===== src/rtl/sipo_pkg.sv =====
// ============================================================================
//  Module : sipo_pkg
//  Brief  : Shared types and constants for the SIPO serial receiver.
//  Rev    : 1.0  initial release
// ============================================================================
`default_nettype none

package sipo_pkg;

  localparam int DEFAULT_WIDTH = 4;

  typedef enum logic [0:0] {
    IDLE  = 1'b0,
    SHIFT = 1'b1
  } state_e;

endpackage : sipo_pkg

`default_nettype wire


===== src/rtl/sipo_hold_reg.sv =====
// ============================================================================
//  Module : sipo_hold_reg
//  Brief  : Output holding register with valid/ready handshake and sticky
//           overrun flag for words that arrive while the slot is blocked.
//  Rev    : 1.0  initial release
// ============================================================================
`default_nettype none

module sipo_hold_reg
  import sipo_pkg::*;
#(
  parameter int WIDTH = DEFAULT_WIDTH
) (
  input  logic             clk,
  input  logic             rst_n,
  input  logic             load_i,
  input  logic [WIDTH-1:0] word_i,
  input  logic             ready_i,
  input  logic             ovr_clr_i,
  output logic [WIDTH-1:0] dout_o,
  output logic             valid_o,
  output logic             overrun_o
);

  logic [WIDTH-1:0] dout_q, dout_d;
  logic             valid_q, valid_d;
  logic             overrun_q, overrun_d;
  logic             w_ovr_set;

  always_comb begin
    dout_d    = dout_q;
    valid_d   = valid_q;
    w_ovr_set = 1'b0;
    if (load_i) begin
      // The slot is free if empty or being drained this very cycle.
      if (!valid_q || ready_i) begin
        dout_d  = word_i;
        valid_d = 1'b1;
      end else begin
        w_ovr_set = 1'b1;
      end
    end else if (valid_q && ready_i) begin
      valid_d = 1'b0;
    end
    overrun_d = w_ovr_set | (overrun_q & ~ovr_clr_i);
  end

  always_ff @(posedge clk or negedge rst_n) begin
    if (!rst_n) begin
      dout_q    <= '0;
      valid_q   <= 1'b0;
      overrun_q <= 1'b0;
    end else begin
      dout_q    <= dout_d;
      valid_q   <= valid_d;
      overrun_q <= overrun_d;
    end
  end

  assign dout_o    = dout_q;
  assign valid_o   = valid_q;
  assign overrun_o = overrun_q;

endmodule : sipo_hold_reg

`default_nettype wire


===== src/rtl/sipo_shift_reg_rx.sv =====
// ============================================================================
//  Module : sipo_shift_reg_rx
//  Brief  : Serial-in parallel-out deserializer: sync-framed bit capture into
//           a WIDTH-bit word, presented through a valid/ready holding register.
//  Rev    : 1.0  initial release
// ============================================================================
`default_nettype none

module sipo_shift_reg_rx
  import sipo_pkg::*;
#(
  parameter int WIDTH     = DEFAULT_WIDTH,
  parameter bit MSB_FIRST = 1'b0
) (
  input  logic             clk,
  input  logic             rst_n,
  input  logic             CE,
  input  logic             sin,
  input  logic             sync,
  output logic [WIDTH-1:0] dout,
  output logic             dout_valid,
  input  logic             dout_ready,
  output logic             busy,
  output logic             overrun,
  input  logic             ovr_clr
);

  localparam int             CNT_W    = $clog2(WIDTH);
  localparam logic [CNT_W-1:0] LAST_BIT = CNT_W'(WIDTH - 1);
  localparam logic [CNT_W-1:0] CNT_ONE  = CNT_W'(1);

  state_e           state_q, state_d;
  logic [WIDTH-1:0] sr_q, sr_d;
  logic [CNT_W-1:0] cnt_q, cnt_d;
  logic [WIDTH-1:0] w_shifted;
  logic             w_complete;

  generate
    if (MSB_FIRST) begin : g_msb_first
      assign w_shifted = {sr_q[WIDTH-2:0], sin};
    end else begin : g_lsb_first
      assign w_shifted = {sin, sr_q[WIDTH-1:1]};
    end
  endgenerate

  always_comb begin
    state_d    = state_q;
    sr_d       = sr_q;
    cnt_d      = cnt_q;
    w_complete = 1'b0;
    if (CE) begin
      unique case (state_q)
        IDLE: begin
          if (sync) begin
            sr_d    = w_shifted;
            cnt_d   = CNT_ONE;
            state_d = SHIFT;
          end
        end
        SHIFT: begin
          sr_d = w_shifted;
          // A sync mid-frame restarts the frame; the partial word is abandoned.
          if (sync) begin
            cnt_d = CNT_ONE;
          end else if (cnt_q == LAST_BIT) begin
            cnt_d      = '0;
            w_complete = 1'b1;
            state_d    = IDLE;
          end else begin
            cnt_d = cnt_q + CNT_ONE;
          end
        end
        default: state_d = IDLE;
      endcase
    end
  end

  always_ff @(posedge clk or negedge rst_n) begin
    if (!rst_n) begin
      state_q <= IDLE;
      sr_q    <= '0;
      cnt_q   <= '0;
    end else begin
      state_q <= state_d;
      sr_q    <= sr_d;
      cnt_q   <= cnt_d;
    end
  end

  assign busy = (state_q == SHIFT);

  sipo_hold_reg #(
    .WIDTH (WIDTH)
  ) u_hold (
    .clk       (clk),
    .rst_n     (rst_n),
    .load_i    (w_complete),
    .word_i    (w_shifted),
    .ready_i   (dout_ready),
    .ovr_clr_i (ovr_clr),
    .dout_o    (dout),
    .valid_o   (dout_valid),
    .overrun_o (overrun)
  );

endmodule : sipo_shift_reg_rx

`default_nettype wire


===== config.mk =====
export PLATFORM = ihp-sg13g2
export DESIGN_NAME = sipo_shift_reg_rx
export DESIGN_NICKNAME = d
export VERILOG_FILES = /design/src/rtl/sipo_pkg.sv /design/src/rtl/sipo_hold_reg.sv /design/src/rtl/sipo_shift_reg_rx.sv
export SDC_FILE = /design/constraint.sdc
export NUM_CORES = 1
export LEC_CHECK = 0
export BUFFER_PORTS_ARGS = -buffer_cell sg13g2_buf_4
export CAP_MARGIN = 30
export CORE_AREA = 25 25 88 91
export DETAILED_ROUTE_END_ITERATION = 7
export DIE_AREA = 0 0 113 116
export PLACE_DENSITY = 0.51
export SLEW_MARGIN = 30
export SYNTH_ARGS = -nofsm -noshare
export SYNTH_HDL_FRONTEND = slang
export SYNTH_SLANG_ARGS = --single-unit

===== constraint.sdc =====
create_clock -name clk -period 0.8 [get_ports clk]
set_input_delay 0.08 -clock clk [delete_from_list [all_inputs] [get_ports clk]]
set_output_delay 0.08 -clock clk [all_outputs]
set_load 0.01 [all_outputs]

==> results of run 1 <==
## routing by layer
metal,GRT usage [%],routed length (um)
Metal2,4.40,849
Metal3,3.00,730
Metal4,0,0
Metal5,0,0
## layout make-up
cell class | instances | area share, %
clock buffers | 4 | 2.83
inverters | 3 | 1.34
multi-input cells | 24 | 24.9
flip-flops and latches | 12 | 48.4
repair buffers | 24 | 22.5
## path summary, 6_finish.rpt
kind,startpoint,cells after the start,endpoint,slack (ns)
max,cnt_q[0]$_DFFE_PN0P_,3,u_hold.dout_o[1]$_DFFE_PN0P_,0.003
min,sync,2,cnt_q[1]$_DFFE_PN0P_,0.08
max reg2reg,cnt_q[0]$_DFFE_PN0P_,3,u_hold.dout_o[1]$_DFFE_PN0P_,0.003
min reg2reg,u_hold.overrun_o$_DFF_PN0_,2,u_hold.overrun_o$_DFF_PN0_,0.30
max in group asynchronous,rst_n,2,busy$_DFFE_PN0P_,0.50
min in group asynchronous,rst_n,1,u_hold.dout_o[2]$_DFFE_PN0P_,0.11
## flip-flops by register name, indices dropped and copies added, names as in the netlist
| signal | count |
|---|---|
| busy | 1 |
| cnt_q | 2 |
| sr_q | 3 |
| u_hold.dout_o | 4 |
| u_hold.overrun_o | 1 |
| u_hold.valid_o | 1 |
## power breakdown
part / total [uW] / switching (uW) / internal [uW]
Clock: 206 / 117 / 88.9
Combinational: 545 / 195 / 349
Sequential: 1190 / 75.3 / 1110
Total: 1940 / 388 / 1550
## repair_timing
item / in CTS / in global routing
endpoints found under the setup margin: 4 / 6
pin swaps: 1 / 2
gates resized for setup: 1 / 1
setup buffers: 2 / 1
## cell usage in the layout (no fill, tap or decap)
master,Yosys,final
dfrbpq_2,0,1
dfrbpq_1,12,11
o21ai_1,3,3
nand2b_1,4,4
buf_4,1,13
and4_2,0,1
nand3_1,2,2
buf_1,0,9
mux2_1,8,8
inv_1,3,3
nor2b_2,1,1
buf_2,0,6
nand2_1,2,2
and2_2,1,1
a22oi_1,2,2
## through the flow
step	instances	cell area [um2]	power [uW]	util, %
2_1_floorplan	40	931	1470	-
3_3_place_gp	61	1160	1740	29.0
3_5_place_dp	61	1160	1740	29.0
4_1_cts	67	1220	1960	30.3
5_1_grt	67	1220	2060	30.4
6_report	67	1220	1940	30.4
## logic make-up (layout without fill, tap and decap cells)
| kind of cell | Yosys count | after routing |
|---|---|---|
| AO/OA/AOI/OAI | 5 | 5 |
| buffers and inverters | 4 | 31 |
| flip-flops | 12 | 12 |
| multiplexers | 8 | 8 |
| AND/OR/NAND/NOR | 11 | 11 |
==> results_dict.tcl, run 1 <==
set metrics [dict create \
    outcome "completed" \
    crit_family "simple AND/OR/NAND/NOR gates" \
    slowest_stage "and4_2" \
    synth_flop_cell "dfrbpq_1" \
    pin_count 14 \
    synth_most_common_cell "dfrbpq_1" \
    post-dp-hpwl_um 1310 \
    drt_first_pass_iters 2 \
    synth_xor_area_share_pct 0 \
    crit_fanout 4 \
    worstSetupPathType "reg -> reg" \
    synth_compound_area_share_pct 5.32 \
    timing.fmax_ghz 1.26 \
    synth_area_um2 920 \
    cpPeakStageDelay_ns 0.22 \
    cp.arrival_ns 0.85 \
    peakVddDrop_mv 13.9 \
    die_h_um 116 \
    cp_num_buf_inv 0 \
    worstPathCellList "and2_2 > and4_2 > mux2_1" \
    p_leak_uw 0.181 \
    drv_fanout 0 \
    power_density_nw_per_um2 1590 \
    tns_ns 0 \
    synth.area.top_cells "dfrbpq_1 64%, mux2_1 16%, nand2b_1 3.9%, o21ai_1 3.0%, a22oi_1 2.4%" \
    finalCritPeriodShare_pct 99.6 \
    clkTransAtPathRegs_ns 0.07 \
    synth.top_cell.area_share_pct 63.9 \
    finClkSkew_ns 0.00539 \
    synth_comb_area_leader "multiplexers" \
    taps 0 \
    routed_wl_um 1580 \
    drcViolationCount 0 \
    start_util_pct 22.9 \
    gp_congestion 0.490 \
    maxCapViolations 0 \
    grt_max_degree 9 \
    place.port_buffers 13 \
    clockRootBuffer "buf_2" \
    ant_nets 0 \
    multi_input_area_um2 303 \
    worst_slew_pin_slew_ns 0.124 \
    ys_seq_area_share_pct 63.9 \
    syn_avg_cell_area_um2 23.0 \
    dp_slack_ns -0.00584 \
    die-area_um2 13100 \
    startpoint_type "flip-flop" \
    seqCellArea_um2 590 \
    vias 341 \
    hp-class "in -> reg" \
    grt_first_pass_wirelength_um 2460 \
    cts_made_buffers 3 \
    routedWlPerCell_um 23.6 \
    cp.required_ns 0.85 \
    fillers 271 \
    yosys.area_share.simple_pct 11.6 \
    num_antenna_cells 0 \
    synth_common_cells "12 x dfrbpq_1, 8 x mux2_1, 4 x nand2b_1" \
    setup_slack_ns 0.00332 \
    clock_latency_ns 0.17 \
    cts_tree "done" \
    max_slew_margin_pct 95.0 \
    syn-num-nets 47 \
    grt_overflow_total 0 \
    synthToLayoutAreaGrowth_pct 32.3 \
    synth_seq_cells 12 \
    post-route-min-period_ns 0.797 \
    endpoint_kind "flip-flop" \
    row_count 17 \
    drive_gt1_share_pct 34.3 \
    yosysTopAreaCell "dfrbpq_1" \
    setup_violations 0 \
    htreeDepth 1 \
    drv_slew 0 \
    hold_buffers 0 \
    rsz0062_at_grt "true" \
    core_um2 4010 \
    whs_ns 0.0754 \
    cts.path.max_buffers 2 \
    grt_pass1_vias 360 \
    drtIter0Drc 10 \
    synth.mux.area_fraction_pct 15.8 \
    nets 75 \
    die_x_um 113 \
    synth_cell_types 12 \
    final_hold_viol_count 0 \
    antenna_found_initial 0 \
    syn-instance-count 40 \
    track_usage_pct 1.82 \
    avgViaCountPerCell 5.09 \
    synth_warnings 1 \
    cts_sinks 12 \
]
No activity file was read; power rests on OpenSTA's default activity.
==> run 2, diff against run 1 <==
--- a/config.mk
+++ b/config.mk
@@ -10,2 +10,3 @@
 export CORE_AREA = 25 25 88 91
+export CTS_BUF_LIST = sg13g2_buf_4 sg13g2_buf_8 sg13g2_buf_16
 export DETAILED_ROUTE_END_ITERATION = 7
==> constraint.sdc (replaced) <==
create_clock -name clk -period 0.8 [get_ports clk]
set_input_delay 0.04 -clock clk [delete_from_list [all_inputs] [get_ports clk]]
set_output_delay 0.04 -clock clk [all_outputs]
set_load 0.01 [all_outputs]
==> run 2 against run 1 <==
  * The flow now finishes with violations (setup timing)
  * Register-to-register slack is essentially flat
  * Sequential power barely moved
  * Core utilization shrank 0.23 points
  * Sequential share of layout area up 0.36 points
  * Global-route usage barely moved
  * Worst hold slack lost 0.041 ns
  * First-iteration DRC count increased by 10%
==> results_dict.tcl, run 2 (synthesis gave the netlist of run 1 again) <==
set metrics [dict create \
    outcome "finished, violations left" \
    ant_nets 0 \
    switching_share_pct 19.6 \
    setup_violations 1 \
    final_hold_viol_count 0 \
    cts_sinks 12 \
    startpoint_type "flip-flop" \
    path_depth 3 \
    post-route-min-period_ns 0.800 \
    peakVddDrop_mv 3.54 \
    routedWlPerCell_um 24.3 \
    start_util_pct 22.9 \
    timing.fmax_ghz 1.25 \
    cp_num_buf_inv 0 \
    reg2reg_depth 3 \
    setup_slack_ns -0.000291 \
    clockRootBuffer "buf_4" \
    place.port_buffers 13 \
    seqCellArea_um2 590 \
    final_cell_mix "16 x buf_4, 11 x dfrbpq_1, 8 x mux2_1" \
    drt-metal2-wl_um 832 \
    track_usage_pct 1.82 \
    post-cts-setup-buffer-count 0 \
    power.share.combinational_pct 26.4 \
    tns_ns -0.000291 \
    timing.rr.start "busy$_DFFE_PN0P_" \
    routed_wl_um 1560 \
    worstPathCellList "nor2b_2 > and4_2 > mux2_1" \
    min_path_cells 2 \
    cts_made_buffers 3 \
    avgViaCountPerCell 5.31 \
    violations "setup timing" \
    row_count 17 \
    clockPowerShare_pct 13.2 \
    max_slew_margin_pct 95.8 \
    grt_first_pass_wirelength_um 2530 \
    drv_fanout 0 \
    nets 72 \
    die_x_um 113 \
    core_um2 4010 \
    taps 0 \
    pin_count 14 \
    wl_metal3_um 719 \
    cts.path.max_buffers 2 \
    cp.arrival_ns 0.85 \
    r2r_slack_ns -0.0003 \
    gp_congestion 0.490 \
    finClkSkew_ns 0.00102 \
    cpPeakStageDelay_ns 0.21 \
    intPower_uw 1590 \
    worst_slew_pin_slew_ns 0.105 \
    final_common_cell "buf_4" \
    drive_gt1_share_pct 34.4 \
    critical_path.startpoint "busy$_DFFE_PN0P_" \
    power_density_nw_per_um2 1640 \
    synthToLayoutAreaGrowth_pct 31.4 \
    finalCritPeriodShare_pct 100 \
    p_leak_uw 0.181 \
    cp.required_ns 0.85 \
    largest_reg_flops 4 \
    worstHoldStart "sync" \
    drt_first_pass_iters 4 \
    die_h_um 116 \
    vias 340 \
    antenna_found_initial 0 \
    drtIter0Drc 11 \
    num_antenna_cells 0 \
    drv_slew 0 \
    grt_max_degree 8 \
    endpoint_kind "flip-flop" \
    grt_pass1_vias 384 \
    fillers 273 \
    worstSetupPathType "reg -> reg" \
    grt_overflow_total 0 \
    crit_family "simple AND/OR/NAND/NOR gates" \
    seqPwrFrac_pct 60.4 \
    crit_fanout 4 \
    netSwitchingPower_uw 389 \
    clock_latency_ns 0.17 \
    slowest_stage "and4_2" \
    cts_tree "done" \
    clkTransAtPathRegs_ns 0.04 \
    multi_input_area_um2 303 \
    hold_buffers 0 \
    die-area_um2 13100 \
    drcViolationCount 0 \
    final_core_util_pct 30.1 \
    maxCapViolations 0 \
    hp-class "in -> reg" \
    htreeDepth 1 \
    rsz0062_at_grt "true" \
    wl_metal4_um 3 \
]
run 2: cell types whose count changed in the layout (fill, tap and decap cells not counted):
cell and change:
buf_1 -3, buf_4 +3, inv_1 +1, buf_2 -4
run 2: through the flow:
step	hold WS, ns	std cells	instance area [um2]	worst slack, ns	total power, uW
2_1_floorplan	0.121	40	931	-0.0177	1470
3_3_place_gp	0.225	60	1160	-0.000621	1740
3_5_place_dp	0.215	60	1160	-0.0139	1750
4_1_cts	0.0328	64	1210	-0.00408	2010
5_1_grt	0.0286	64	1210	-0.0294	2100
6_report	0.0346	64	1210	-0.000291	1980
run 2: repair_timing:
item                                    CTS  global route
endpoints found under the setup margin    4             4
pin swaps                                 0             0
gates resized for setup                   1             0
run 2: path summary, 6_finish.rpt:
kind,to
max reg2reg,u_hold.dout_o[0]$_DFFE_PN0P_
min reg2reg,u_hold.overrun_o$_DFF_PN0_
min,cnt_q[1]$_DFFE_PN0P_
max in group asynchronous,cnt_q[0]$_DFFE_PN0P_
min in group asynchronous,u_hold.dout_o[2]$_DFFE_PN0P_
max,u_hold.dout_o[0]$_DFFE_PN0P_
run 2: final cells by class:
cell class	instances	share of cell area, %
clock buffer	3	3.60
clock inverter	1	0.450
inverter	3	1.35
multi-input combinational	24	25.1
sequential	12	48.8
timing repair buffer	21	20.7
run 2: power by group through the flow:
stage                     Sequential, uW  Clock [uW]  Combinational (uW)
final                               1200         261                 523
after global routing                1220         295                 583
after CTS                           1200         270                 538
after detailed placement            1210           0                 536
after global placement              1210           0                 529
after floorplan                     1230           0                 234
run 2: routing by layer:
metal | global-route usage, % | up-vias | part of all wire (%)
Metal5 | 0 | - | 0
Metal4 | 0 | 0 | 0.19
Metal3 | 3.14 | 4 | 46
Metal2 | 4.25 | 141 | 53
Metal1 | - | 195 | -
==> run 3, diff against run 2 <==
Settings changed: PLACE_DENSITY 0.51 to default.
==> run 3 against run 2 <==
  * The run now ends clean
  * Combinational power increased by 5.5%
  * Register-to-register slack about the same
  * Die area unchanged
  * Sequential cell count unchanged
  * Clock power increased by 2%
  * Final cell count increased by 3.1%
  * Via count increased by 6.5%
  * Fmax increased by 1.3%
  * Design area increased by 1.4%
==> results_dict.tcl, run 3 (synthesis gave the netlist of run 1 again) <==
set metrics [dict create \
    cts_made_buffers 3 \
    routed_wl_um 1640 \
    cpPeakStageDelay_ns 0.22 \
    place.port_buffers 13 \
    finalCritPeriodShare_pct 98.8 \
    track_usage_pct 1.89 \
    drv_fanout 0 \
    placed_area_um2 1160 \
    gp_congestion 0.510 \
    grt_overflow_total 0 \
    drcViolationCount 0 \
    outcome "completed" \
    rsz0062_at_grt "true" \
    final_common_cell "buf_4" \
    worstPathCellList "and2_2 > and4_2 > mux2_1" \
    finClkSkew_ns 0.000794 \
    cts_sinks 12 \
    row_count 17 \
    die-area_um2 13100 \
    nets 74 \
    final_cell_mix "16 x buf_4, 11 x dfrbpq_1, 8 x mux2_1" \
    clockRootBuffer "buf_4" \
    worstHoldStart "sync" \
    whs_ns 0.0439 \
    drtIter0Drc 17 \
    drv_slew 0 \
    routedWlPerCell_um 24.8 \
    crit_family "simple AND/OR/NAND/NOR gates" \
    drive_gt1_share_pct 34.8 \
    cp_num_buf_inv 0 \
    crit_fanout 4 \
    clockPowerShare_pct 13.2 \
    core_um2 4010 \
    power_density_nw_per_um2 1650 \
    post-route-min-period_ns 0.790 \
    power.share.combinational_pct 27.4 \
    drt_first_pass_iters 4 \
    grt_pass1_vias 389 \
    taps 0 \
    synthToLayoutAreaGrowth_pct 33.1 \
    max_slew_margin_pct 95.2 \
    clock_latency_ns 0.17 \
    cp.required_ns 0.86 \
    worstSetupPathType "reg -> reg" \
    critical_path.startpoint "cnt_q[0]$_DFFE_PN0P_" \
    final_hold_viol_count 0 \
    finalInstanceArea_um2 1220 \
    num_antenna_cells 0 \
    vias 362 \
    cts_tree "done" \
    pin_count 14 \
    startpoint_type "flip-flop" \
    power_uw 2010 \
    worst_slew_pin_slew_ns 0.121 \
    antenna_found_initial 0 \
    post-dp-hpwl_um 1370 \
    seqPwrFrac_pct 59.4 \
    intPower_uw 1610 \
    grt_first_pass_wirelength_um 2500 \
    cts.path.max_buffers 2 \
    netSwitchingPower_uw 406 \
    switching_share_pct 20.1 \
    dp_slack_ns -0.0120 \
    slowest_stage "and4_2" \
    setup_slack_ns 0.00986 \
    die_x_um 113 \
    peakVddDrop_mv 12.4 \
    timing.rr.start "cnt_q[0]$_DFFE_PN0P_" \
    avgViaCountPerCell 5.48 \
    cp.arrival_ns 0.85 \
    p_leak_uw 0.183 \
    maxCapViolations 0 \
    largest_reg_flops 4 \
    die_h_um 116 \
    setup_violations 0 \
    hp-class "in -> reg" \
    htreeDepth 1 \
    start_util_pct 22.9 \
    grt_max_degree 9 \
    endpoint_kind "flip-flop" \
    clkTransAtPathRegs_ns 0.04 \
    final_core_util_pct 30.5 \
    timing.fmax_ghz 1.27 \
    ant_nets 0 \
]
run 3: changes by cell type in the layout (fill, tap and decap cells not counted), sizes merged:
cell | before | now
buf | 24 | 26
run 3: what timing repair did:
item / CTS / global route
resized for setup: 1 / 1
setup buffers: 0 / 2
setup endpoints to repair: 4 / 4
hold buffers: 0 / 0
run 3: final timing paths:
path | endpoint | slack [ns] | depth (start not counted)
max | u_hold.dout_o[1]$_DFFE_PN0P_ | 0.01 | 3
min | cnt_q[1]$_DFFE_PN0P_ | 0.04 | 2
max reg2reg | u_hold.dout_o[1]$_DFFE_PN0P_ | 0.01 | 3
min reg2reg | u_hold.overrun_o$_DFF_PN0_ | 0.30 | 2
max in group asynchronous | u_hold.dout_o[1]$_DFFE_PN0P_ | 0.54 | 2
min in group asynchronous | busy$_DFFE_PN0P_ | 0.06 | 1
run 3: layer usage:
layer | track usage [%] | routed length (um)
Metal2 | 3.23 | 706
Metal3 | 4.17 | 915
Metal4 | 0 | 16
Metal5 | 0 | 0
run 3: cell type report:
| class | count | area (um2) |
|---|---|---|
| fill | 256 | 2790 |
| sequential | 12 | 590 |
| multi-input combinational | 24 | 303 |
| timing repair buffer | 23 | 267 |
| clock buffer | 3 | 43.5 |
| inverter | 3 | 16.3 |
| clock inverter | 1 | 5.44 |
run 3: power by group through the flow:
| stage | logic (uW) | clock network (uW) | registers, uW |
|---|---|---|---|
| after floorplan | 234 | 0 | 1230 |
| final | 552 | 266 | 1200 |
| after global placement | 522 | 0 | 1210 |
| after detailed placement | 536 | 0 | 1220 |
| after global routing | 608 | 294 | 1220 |
| after CTS | 540 | 272 | 1210 |
run 3: per-stage QoR:
stage          setup TNS [ns]  cells
2_1_floorplan         -0.0707     40
3_3_place_gp                0     60
3_5_place_dp          -0.0447     60
4_1_cts                     0     64
5_1_grt                -0.130     66
6_report                    0     66
